### src/rtl/hi_lo_unit.sv
`default_nettype none
// ============================================================================
//  Module      : hi_lo_unit
//  Description : Architectural HI/LO register pair for the MIPS datapath.
//                It takes 64-bit multiply/accumulate results from the ALU
//                (HiLoEn/HiLoWrite) and returns the current pair on HiLoRead
//                for MADD/MSUB. It also handles MTHI/MTLO writes. It contains
//                an iterative 32-step restoring DIV/DIVU engine, and raises
//                Busy so hazard control can stall the pipeline.
//  Ports       : Clk, Rst (sync, active-high)
//                HiLoEn, HiLoWrite[63:0]     - 64-bit pair write
//                MoveHi, MoveLo, MoveData    - MTHI / MTLO
//                DivStart, DivSigned, DivA, DivB - division launch
//                HiLoRead[63:0], Hi, Lo      - committed register state
//                Busy, DivDone, DivZero      - division status
//  Revision    : 1.0 - initial release
// ============================================================================
module hi_lo_unit #(
    parameter logic [31:0] HI_RESET = 32'h0000_0000,
    parameter logic [31:0] LO_RESET = 32'h0000_0000
) (
    input  logic        Clk,
    input  logic        Rst,
    input  logic        HiLoEn,
    input  logic [63:0] HiLoWrite,
    input  logic        MoveHi,
    input  logic        MoveLo,
    input  logic [31:0] MoveData,
    input  logic        DivStart,
    input  logic        DivSigned,
    input  logic [31:0] DivA,
    input  logic [31:0] DivB,
    output logic [63:0] HiLoRead,
    output logic [31:0] Hi,
    output logic [31:0] Lo,
    output logic        Busy,
    output logic        DivDone,
    output logic        DivZero
);

    localparam logic [4:0] c_LAST_STEP = 5'd31;

    typedef enum logic [1:0] {
        ST_IDLE = 2'd0,
        ST_CALC = 2'd1,
        ST_FIX  = 2'd2
    } state_t;

    state_t      r_state;
    state_t      w_state_next;

    logic [31:0] r_hi;
    logic [31:0] r_lo;

    logic [4:0]  r_cnt;
    logic [31:0] r_dvd;        // dividend shifts out the top, quotient shifts in the bottom
    logic [31:0] r_dvs;        // divisor magnitude
    logic [31:0] r_rem;        // partial remainder; always < divisor, so 32 bits hold it
    logic        r_q_neg;
    logic        r_r_neg;
    logic        r_dvs_zero;

    logic [31:0] w_abs_a;
    logic [31:0] w_abs_b;
    logic [32:0] w_rem_shift;
    logic [32:0] w_rem_sub;
    logic        w_q_bit;
    logic [31:0] w_quo_fix;
    logic [31:0] w_rem_fix;

    // ------------------------------------------------------------------------
    // Operand conditioning. For DIV, the engine works on magnitudes. The
    // magnitude of 0x80000000 is 0x80000000, which is still correct when it
    // is read as unsigned.
    // ------------------------------------------------------------------------
    always_comb begin
        w_abs_a = (DivSigned && DivA[31]) ? (32'd0 - DivA) : DivA;
        w_abs_b = (DivSigned && DivB[31]) ? (32'd0 - DivB) : DivB;
    end

    // One restoring step. The shifted remainder needs 33 bits before the
    // compare, because the previous remainder can be as large as 2^32-2.
    always_comb begin
        w_rem_shift = {r_rem, r_dvd[31]};
        w_rem_sub   = w_rem_shift - {1'b0, r_dvs};
        w_q_bit     = (w_rem_shift >= {1'b0, r_dvs});
    end

    // Sign fix-up of the final magnitudes.
    always_comb begin
        w_quo_fix = r_q_neg ? (32'd0 - r_dvd) : r_dvd;
        w_rem_fix = r_r_neg ? (32'd0 - r_rem) : r_rem;
    end

    // ------------------------------------------------------------------------
    // State machine
    // ------------------------------------------------------------------------
    always_comb begin
        w_state_next = r_state;
        case (r_state)
            ST_IDLE: if (DivStart)              w_state_next = ST_CALC;
            ST_CALC: if (r_cnt == c_LAST_STEP)  w_state_next = ST_FIX;
            ST_FIX:                             w_state_next = ST_IDLE;
            default:                            w_state_next = ST_IDLE;
        endcase
    end

    always_ff @(posedge Clk) begin
        if (Rst) begin
            r_state <= ST_IDLE;
        end else begin
            r_state <= w_state_next;
        end
    end

    // ------------------------------------------------------------------------
    // Division datapath
    // ------------------------------------------------------------------------
    always_ff @(posedge Clk) begin
        if (Rst) begin
            r_cnt      <= 5'd0;
            r_dvd      <= 32'd0;
            r_dvs      <= 32'd0;
            r_rem      <= 32'd0;
            r_q_neg    <= 1'b0;
            r_r_neg    <= 1'b0;
            r_dvs_zero <= 1'b0;
        end else begin
            case (r_state)
                ST_IDLE: begin
                    if (DivStart) begin
                        r_dvd      <= w_abs_a;
                        r_dvs      <= w_abs_b;
                        r_rem      <= 32'd0;
                        r_cnt      <= 5'd0;
                        r_q_neg    <= (DivA[31] ^ DivB[31]) & DivSigned;
                        r_r_neg    <= DivA[31] & DivSigned;
                        r_dvs_zero <= (DivB == 32'd0);
                    end
                end
                ST_CALC: begin
                    r_dvd <= {r_dvd[30:0], w_q_bit};
                    r_rem <= w_q_bit ? w_rem_sub[31:0] : w_rem_shift[31:0];
                    r_cnt <= r_cnt + 5'd1;
                end
                default: begin
                    r_cnt <= 5'd0;
                end
            endcase
        end
    end

    // ------------------------------------------------------------------------
    // HI/LO registers. Writes from the pipeline are accepted only in IDLE.
    // While Busy they are dropped, because hazard control stalls those
    // instructions. HiLoEn takes priority over the move instructions.
    // ------------------------------------------------------------------------
    always_ff @(posedge Clk) begin
        if (Rst) begin
            r_hi <= HI_RESET;
            r_lo <= LO_RESET;
        end else if (r_state == ST_FIX) begin
            if (!r_dvs_zero) begin
                r_hi <= w_rem_fix;
                r_lo <= w_quo_fix;
            end
        end else if (r_state == ST_IDLE) begin
            if (HiLoEn) begin
                r_hi <= HiLoWrite[63:32];
                r_lo <= HiLoWrite[31:0];
            end else begin
                if (MoveHi) r_hi <= MoveData;
                if (MoveLo) r_lo <= MoveData;
            end
        end
    end

    // ------------------------------------------------------------------------
    // Outputs: pure registered state, with no bypass.
    // ------------------------------------------------------------------------
    assign HiLoRead = {r_hi, r_lo};
    assign Hi       = r_hi;
    assign Lo       = r_lo;
    assign Busy     = (r_state != ST_IDLE);
    assign DivDone  = (r_state == ST_FIX);
    assign DivZero  = (r_state == ST_FIX) && r_dvs_zero;

endmodule
`default_nettype wire

### config.mk
export PLATFORM = asap7
export DESIGN_NAME = hi_lo_unit
export DESIGN_NICKNAME = d
export VERILOG_FILES = /design/src/rtl/hi_lo_unit.sv
export SDC_FILE = /design/constraint.sdc
export NUM_CORES = 1
export LEC_CHECK = 0
export ABC_AREA = 1
export ABC_CLOCK_PERIOD_IN_PS = 810
export BUFFER_PORTS_ARGS = -buffer_cell BUFx2_ASAP7_75t_R
export CAP_MARGIN = 10
export CORE_AREA = 3 3 24 24.2
export CORNER = BC
export CTS_BUF_LIST = BUFx16f_ASAP7_75t_R
export DETAILED_ROUTE_END_ITERATION = 6
export DIE_AREA = 0 0 27 27.2
export PLACE_DENSITY = 0.78
export SETUP_SLACK_MARGIN = 10.0
export SLEW_MARGIN = 20
export SYNTH_ARGS = -nofsm -noshare
export SYNTH_HDL_FRONTEND = slang
export SYNTH_SLANG_ARGS = --single-unit
### constraint.sdc
# times in ps, capacitances in fF
create_clock -name Clk -period 810 [get_ports Clk]
set_input_delay 121.5 -clock Clk [delete_from_list [all_inputs] [get_ports Clk]]
set_output_delay 121.5 -clock Clk [all_outputs]
set_load 1 [all_outputs]
==> out/metrics.cfg, run 1 <==
[drt]
num_vias=18900
wl_m4_mm=1.03
drc_errors=0
drt-initial-drc-count=291
antenna_left=0
wl_per_cell_um=2.65
drt_wl_total_mm=6.61
drt-m2-wl_mm=2.61
firstDrtPassIters=4
wl_m3_mm=2.77
avgViaCountPerCell=7.60

[yosys]
synth.area.top_cells=DFFHQNx1 (21%), AOI21x1 (11%), NAND2x1 (10%), AO21x1 (9.3%), OAI21x1 (6.9%)
synth_cells=2179
synth_common_cells=INVx1 (291), NAND2x1 (273), AO21x1 (253), AOI21x1 (227), DFFHQNx1 (170)
ys_warn_count=1
syn_nets=2347
yosysMostFrequentCell=INVx1
ys_seq_area_frac=0.208
synth.cell_area_sq_um=238
synthArstFlopShare=0
synth_top_area_cell=DFFHQNx1
ys_ff_latch=170
synth.distinct_cells=42
ys.flop_type=DFFHQNx1
yosysTopAreaCellShare=0.208
avgSynthCellArea_sq_um=0.109

[grt]
grt_max_degree=95
track_usage=0.104
first_global_vias=16800
grt_pass1_wl_mm=9.74
overflow=0

[place]
port_buffers=297
dp_hpwl_mm=5.54
gp_congestion=0.624

[finish]
nFillCells=2235
multiInputGateArea_sq_um=162
drive_gt1_frac=0.296
antenna_cells=0
nNetsFinal=2491
syn_to_final_growth_pct=8.24
regArea_sq_um=49.6

[critical_path]
endpoint_kind=flip-flop
reg2reg_depth=7
crit_slowest_cell=INVx1
cp.required_ps=841
rr_startpoint=r_state[0]
crit_buf_inv=3
worstPathArrival_ps=565
path_max_fanout=35
max_stage_delay_ps=118
path_delay_family=buffers and inverters
critPathKind=flip-flop to flip-flop
r2r_end=Hi[2]
crit_path_frequent_cell=INVx1
startpoint_type=flip-flop
crit_chain=INVx1 -> NOR2x2 -> INVx1 -> AO21x1 -> INVx1 -> OA211x2 -> AOI211x1
regToRegSetupSlack_ps=276

[clock_network]
cts_tree=done
numCtsBuffers=17
htreeDepth=4
cts_setup_buffers=0
cts_resized=0
clock_latency_ps=49
clkTransAtPathRegs_ps=11
clock-root-buffer=BUFx16f
cts.sinks=170
clockBufferDepth=2
cts_hold_buf=0

[sta]
tightestPinTransition_ps=216
clock_skew_ps=5.07
period_share=0.659
rsz0062_at_grt=no
fin_setup_tns_ps=0
finalSetupViolCount=0
relSlewSlack=0.326
fmax_mhz=1870
finalCriticalPeriod_ps=534
slew_viol_final=0
hold_viol=0

[worst_hold_path]
holdCritPathClass=flip-flop to flip-flop
holdCritStartpoint=Hi[8]
hold_path_depth=1
min_to=Hi[8]

[power_and_ir_drop]
power_uw=2500
vdd_drop_max_mv=4.56
power_density_mw_per_mm2=9700
p_leak_uw=0.167

[die]
rows=77
die_w_um=27
dieArea_sq_um=734
io_pins=298
initial_core_util=0.547
core-area_sq_um=436
die_h_um=27.2

[job]
drv_cap=0

[outcome]
outcome=completed

[cells in the final DEF (no fill, tap or decap), types with 6 or more instances in the layout]
master	n
NAND2x1	273
OR4x1	10
AND3x1	50
XOR2x2	65
OR2x2	7
XNOR2x1	7
XNOR2x2	43
NAND2x2	9
BUFx3	7
AO21x1	253
INVx1	289
AND4x1	8
NOR3x1	8
AOI21x1	227
DFFHQNx1	170
OAI21x1	142
AND2x2	124
AOI22x1	7
OA211x2	10
INVx2	9
AOI221x1	6
BUFx2	296
OA21x2	76
NOR2x1	137
NOR2x2	9
BUFx16f	17
AOI211x1	13
NAND3x1	26
[flip-flops by register name, summed over array words and instances, names as in the netlist, 2 cells and up]
| name | count |
|---|---|
| r_state | 2 |
| r_dvs | 32 |
| r_rem | 32 |
| r_cnt | 5 |
| Hi | 32 |
| Lo | 32 |
| r_dvd | 32 |
[logic make-up after synthesis]
kind of cell / share of synthesized area
AOI/OAI and AO/OA: 0.333
xor gates and xnor gates: 0.0778
adders and majority gates: 0.00306
buffers and inverters: 0.115
DFF: 0.208
and+or+nand+nor: 0.264
[area by class of cell]
class / count / area share
inverter: 295 / 0.0505
clock buffer: 17 / 0.0211
clock inverter: 15 / 0.00491
timing repair buffer: 306 / 0.0879
sequential: 170 / 0.192
tap: 154 / 0.0174
multi-input combinational: 1533 / 0.626
[stage by stage]
stage	instances	area, sq um	hold WS [ps]	utilization	setup slack (ps)
floorplan	2179	238	39.0	-	502
global placement	2456	251	40.4	0.576	323
detailed placement	2456	251	40.5	0.576	317
CTS	2488	258	40.9	0.592	301
global route	2490	258	41.5	0.593	269
finish	2490	258	41.1	0.593	276
[power breakdown]
group	total [uW]	internal, uW	switching, uW	leakage, uW
sequential	483	394	89.3	0.0275
clock	353	202	151	0.00647
combinational	1670	669	998	0.133
[routing by layer]
metal | GRT usage | up-vias | share of wire
M1 | - | 7293 | -
M2 | 0.254 | 10100 | 0.39
M3 | 0.182 | 1387 | 0.42
M4 | 0.0528 | 132 | 0.16
M5 | 0.0231 | 4 | 0.030
M6 | 0 | 0 | 0
M7 | 0 | - | 0
[worst max-delay path by stage]
stage,startpoint,endpoint,slack [ps],depth (start not counted)
4_1_cts,r_state[0],Hi[2],301,7
6_report,r_state[0],Hi[2],276,7
3_3_place_gp,r_state[0],Hi[2],323,7
2_1_floorplan,DivA[1],r_dvd[19],502,10
5_1_grt,r_state[0],Hi[2],269,7
3_5_place_dp,r_state[0],Hi[2],317,7
(Power assumes the default switching activity.)
==> run 2: changes to the inputs <==
ABC_CLOCK_PERIOD_IN_PS = 455   (was 810)
CORE_AREA = 3 3 24.4 24.6   (was 3 3 24 24.2)
DIE_AREA = 0 0 27.4 27.6   (was 0 0 27 27.2)
PLACE_DENSITY = 0.79   (was 0.78)
clock period = 455 ps   (was 810 ps; I/O delays follow)
==> run 2 against run 1 <==
Cell count rose by 0.48%. Via count rose by 1.5%. First-iteration DRC count rose by 3.4%. Power rose by 81%. Register-to-register slack got worse by 180 ps. Largest cell class unchanged. Clock skew rose by 4.6 ps. Fmax rose by 49%. Worst hold slack got worse by 2.7 ps. Critical path depth rose by 5. Largest power group unchanged.
==> out/metrics.cfg, run 2 (same netlist as run 1, synthesis figures left out) <==
[clock_network]
clockBufferDepth=2
clock_latency_ps=53
cts_resized=0
cts_setup_buffers=0
clkTransAtPathRegs_ps=14
cts_hold_buf=0
cts_tree=done
numCtsBuffers=17
clock-root-buffer=BUFx16f
cts.sinks=170
htreeDepth=4

[sta]
hold_viol=0
relSlewSlack=0.236
slew_viol_final=0
tightestPinTransition_ps=245
fmax_mhz=2800
clock_skew_ps=9.63
finalSetupViolCount=0
finalCriticalPeriod_ps=357
period_share=0.786
rsz0062_at_grt=no
fin_setup_tns_ps=0

[critical_path]
r2r_end=r_rem[26]
reg2reg_depth=12
path_max_fanout=33
cp.required_ps=490
regToRegSetupSlack_ps=98
endpoint_kind=flip-flop
critPathKind=flip-flop to flip-flop
startpoint_type=flip-flop
worstPathArrival_ps=392
rr_startpoint=r_rem[11]

[die]
rows=79
dieArea_sq_um=756
initial_core_util=0.524
core-area_sq_um=455
die_h_um=27.6
die_w_um=27.4
io_pins=298

[worst_hold_path]
hold_path_depth=3
holdCritStartpoint=DivB[30]
min_to=r_dvs_zero
holdCritPathClass=input pin to flip-flop

[grt]
track_usage=0.103
first_global_vias=17200
grt_pass1_wl_mm=9.96
grt_max_degree=90
overflow=0

[power_and_ir_drop]
p_seq_frac=0.187
power_frac_comb=0.663
p_leak_uw=0.168
vdd_drop_max_mv=8.35
switching_share=0.499
internal_power_uw=2270
power_uw=4530
netSwitchingPower_uw=2260
power_density_mw_per_mm2=17400
p_clk_frac=0.150

[drt]
wl_m4_mm=1.01
antenna_left=0
drt-initial-drc-count=301
firstDrtPassIters=4
num_vias=19200
wl_m3_mm=2.80
drc_errors=0
drt_wl_total_mm=6.72
drt-m2-wl_mm=2.64
avgViaCountPerCell=7.68
wl_per_cell_um=2.69

[finish]
final_common_cell=BUFx2
drive_gt1_frac=0.298
syn_to_final_growth_pct=9.07
antenna_cells=0
nNetsFinal=2499
nFillCells=2343
regArea_sq_um=49.6
multiInputGateArea_sq_um=162
layout_common_cells=BUFx2 (296), INVx1 (290), NAND2x1 (273)

[place]
dp_hpwl_mm=5.60
port_buffers=297
gp_congestion=0.629

[job]
drv_cap=0

[outcome]
outcome=completed

-- run 2: cell types whose count changed in the layout (fill, tap and decap cells not counted) --
| cell | delta |
|---|---|
| INVx1 | +1 |
| INVx2 | -4 |
| CKINVDCx5p33 | +1 |
| INVx6 | -1 |
| CKINVDCx6p67 | +1 |
| INVx5 | -1 |
| BUFx6f | +1 |
| BUFx10 | -1 |
| BUFx3 | +8 |
| CKINVDCx8 | +1 |
| BUFx16f | +2 |
-- run 2: critical path, cell delays in order, from the launching register on --
cell and delay, ps:
DFFHQNx1 65, XNOR2x1 35, NAND2x1 24, NOR2x2 17
NAND2x2 10, NOR2x2 11, NAND3x1 9, OAI21x1 21
NOR2x2 31, BUFx3 43, AOI21x1 23, OAI21x1 13
AOI21x1 11
-- run 2: worst max path at each step --
stage	startpoint	end	slack (ps)
2_1_floorplan	r_rem[2]	r_rem[19]	184
3_3_place_gp	r_rem[22]	r_rem[15]	119
3_5_place_dp	r_rem[11]	r_rem[15]	114
4_1_cts	r_rem[11]	r_rem[15]	108
5_1_grt	r_rem[22]	r_rem[26]	95
6_report	r_rem[11]	r_rem[26]	98
-- run 2: power groups by stage --
stage / Clock (uW) / Sequential (uW) / Combinational (uW)
after floorplan: 0 / 778 / 2810
after global placement: 0 / 856 / 2940
final: 682 / 847 / 3000
after CTS: 683 / 844 / 2980
after detailed placement: 0 / 861 / 2970
after global routing: 698 / 852 / 3110
-- run 2: through the flow --
stage,instance area [sq um],hold slack (ps),worst slack [ps],utilization,std cells
2_1_floorplan,238,39.0,184,-,2179
3_3_place_gp,252,40.6,119,0.554,2470
3_5_place_dp,252,40.3,114,0.554,2470
4_1_cts,260,37.2,108,0.572,2502
5_1_grt,260,41.5,94.9,0.572,2502
6_report,260,38.4,97.6,0.572,2502
-- run 2: layout make-up --
class | count | share of cell area
Clock buffer | 19 | 0.0234
Tap cell | 158 | 0.0177
Multi-Input combinational cell | 1533 | 0.621
Timing Repair Buffer | 314 | 0.0897
Clock inverter | 13 | 0.00712
Sequential cell | 170 | 0.191
Inverter | 295 | 0.0501
-- run 2: layer usage --
metal	track usage	part of all wire
M2	0.246	0.39
M4	0.0503	0.15
M5	0.0300	0.041
M3	0.178	0.42
M6	0	0
M7	0	0
==> run 3: changes to the inputs <==
ABC_CLOCK_PERIOD_IN_PS = 290   (was 455)
clock period = 290 ps   (was 455 ps; I/O delays follow)
==> run 3 against run 2 <==
Combinational power grew 84%. Sequential cell count is the same. Sequential share of layout area shrank 0.84 points. Cell area grew 4.8%. Worst hold slack lost 26 ps. Clock power grew 66%. Fmax grew 30%. Non-clock buffer count grew 112. Routed wire length grew 2.3%. Die area is the same. Worst setup slack lost 84 ps. Critical path type unchanged.
==> out/metrics.cfg, run 3 (same netlist as run 1, synthesis figures left out) <==
[power_and_ir_drop]
vdd_drop_max_mv=12.4
power_density_mw_per_mm2=28900
power_uw=7870
p_leak_uw=0.184

[critical_path]
max_stage_delay_ps=44
crit_path_frequent_cell=AOI21x1
rr_startpoint=r_rem[14]
cp.required_ps=322
regToRegSetupSlack_ps=14
worstPathArrival_ps=308
r2r_end=r_rem[24]
crit_slowest_cell=DFFHQNx1
path_max_fanout=5
crit_buf_inv=3
path_delay_family=compound AO/OA/AOI/OAI gates
endpoint_kind=flip-flop
crit_chain=BUFx3 -> INVx2 -> NAND2x1 -> OAI21x1 -> AOI21x1 -> NAND2x1 -> AOI21x1 -> AOI21x1 -> NOR2x2 -> BUFx3 -> AOI21x1 -> OAI21x1 -> AOI21x1
reg2reg_depth=13
critPathKind=flip-flop to flip-flop
startpoint_type=flip-flop

[sta]
fmax_mhz=3620
finalCriticalPeriod_ps=276
slew_viol_final=0
finalSetupViolCount=0
clock_skew_ps=13.4
relSlewSlack=0.225
hold_viol=0
fin_setup_tns_ps=0
tightestPinTransition_ps=248
rsz0062_at_grt=yes
period_share=0.952

[die]
die_h_um=27.6
dieArea_sq_um=756
die_w_um=27.4
core-area_sq_um=455
initial_core_util=0.524
rows=79
io_pins=298

[drt]
drc_errors=0
num_vias=19700
drt_wl_total_mm=6.88
avgViaCountPerCell=7.52
firstDrtPassIters=4
antenna_left=0
drt-initial-drc-count=306
wl_per_cell_um=2.63

[clock_network]
cts.sinks=170
htreeDepth=4
clockBufferDepth=2
clock_latency_ps=55
cts_hold_buf=0
numCtsBuffers=17
cts_tree=done
clock-root-buffer=BUFx16f
clkTransAtPathRegs_ps=14

[grt]
first_global_vias=17400
grt_max_degree=78
grt_pass1_wl_mm=10.1
overflow=0
track_usage=0.104

[place]
port_buffers=297
dp_hpwl_mm=5.64
gp_congestion=0.609

[finish]
antenna_cells=0
layout_common_cells=BUFx2 (296), INVx1 (286), NAND2x1 (267)
syn_to_final_growth_pct=14.3
final_common_cell=BUFx2
drive_gt1_frac=0.338
nFillCells=2295
nNetsFinal=2612

[worst_hold_path]
min_to=r_dvs_zero
hold_path_depth=3
holdCritStartpoint=DivB[30]
holdCritPathClass=input pin to flip-flop

[outcome]
outcome=completed

[job]
drv_cap=0

[run 3: cell count changes in the layout (fill, tap and decap cells not counted), sizes merged]
cell and change:
BUF +113, NOR2 +1, INV -2, CKINVDC +1
[run 3: timing repair]
item	CTS	global route
setup buffers	12	30
cloned	0	3
pin swaps	5	26
setup endpoints to repair	27	39
resized for setup	10	23
[run 3: routing by layer]
metal  routed length, um  GRT usage  vias to the layer above
M3                  2900      0.182                     1437
M1                     -          -                     7535
M5                   245     0.0263                        0
M6                     0          0                        0
M4                  1110     0.0512                      146
M2                  2620      0.252                    10500
M7                     0          0                        -
[run 3: area by class of cell]
class	count	area, sq um	area share
Clock inverter	12	2.23	0.00818
Tap cell	158	4.61	0.0169
Sequential cell	170	49.6	0.182
Clock buffer	20	6.42	0.0235
Timing Repair Buffer	426	34.1	0.125
Multi-Input combinational cell	1534	163	0.596
Inverter	295	13.1	0.0480
[run 3: worst reg2reg max path: cells and delay by family, from the launching register on]
kind | cells | stage delay [ps]
DFF | 1 | 44
and+or+nand+nor | 3 | 54
AOI/OAI and AO/OA | 7 | 96
buffers and inverters | 3 | 60
[run 3: worst max path at each step]
stage / start / endpoint / slack, ps / cells past startpoint
2_1_floorplan: r_rem[2] / r_rem[19] / 19 / 13
3_3_place_gp: r_dvs[16] / r_rem[5] / 4 / 13
3_5_place_dp: r_dvs[16] / r_rem[5] / 0.8 / 13
4_1_cts: r_dvs[16] / r_rem[6] / 10 / 14
5_1_grt: r_rem[14] / r_rem[24] / 7 / 13
6_report: r_rem[14] / r_rem[24] / 14 / 13
[run 3: report_power, final]
| part | switching, uW | internal [uW] | leakage, uW |
|---|---|---|---|
| clock | 458 | 667 | 0.00767 |
| sequential | 123 | 1100 | 0.0277 |
| combinational | 3180 | 2340 | 0.149 |
| total | 3760 | 4110 | 0.184 |
[run 3: per-stage QoR]
step,hold slack [ps],worst slack [ps],util,std cells,instance area [sq um]
2_1_floorplan,39.0,19.1,-,2179,238
3_3_place_gp,40.4,3.94,0.568,2538,259
3_5_place_dp,40.3,0.829,0.568,2538,259
4_1_cts,11.4,9.89,0.591,2582,269
5_1_grt,9.56,7.25,0.599,2615,273
6_report,12.1,14.0,0.599,2615,273
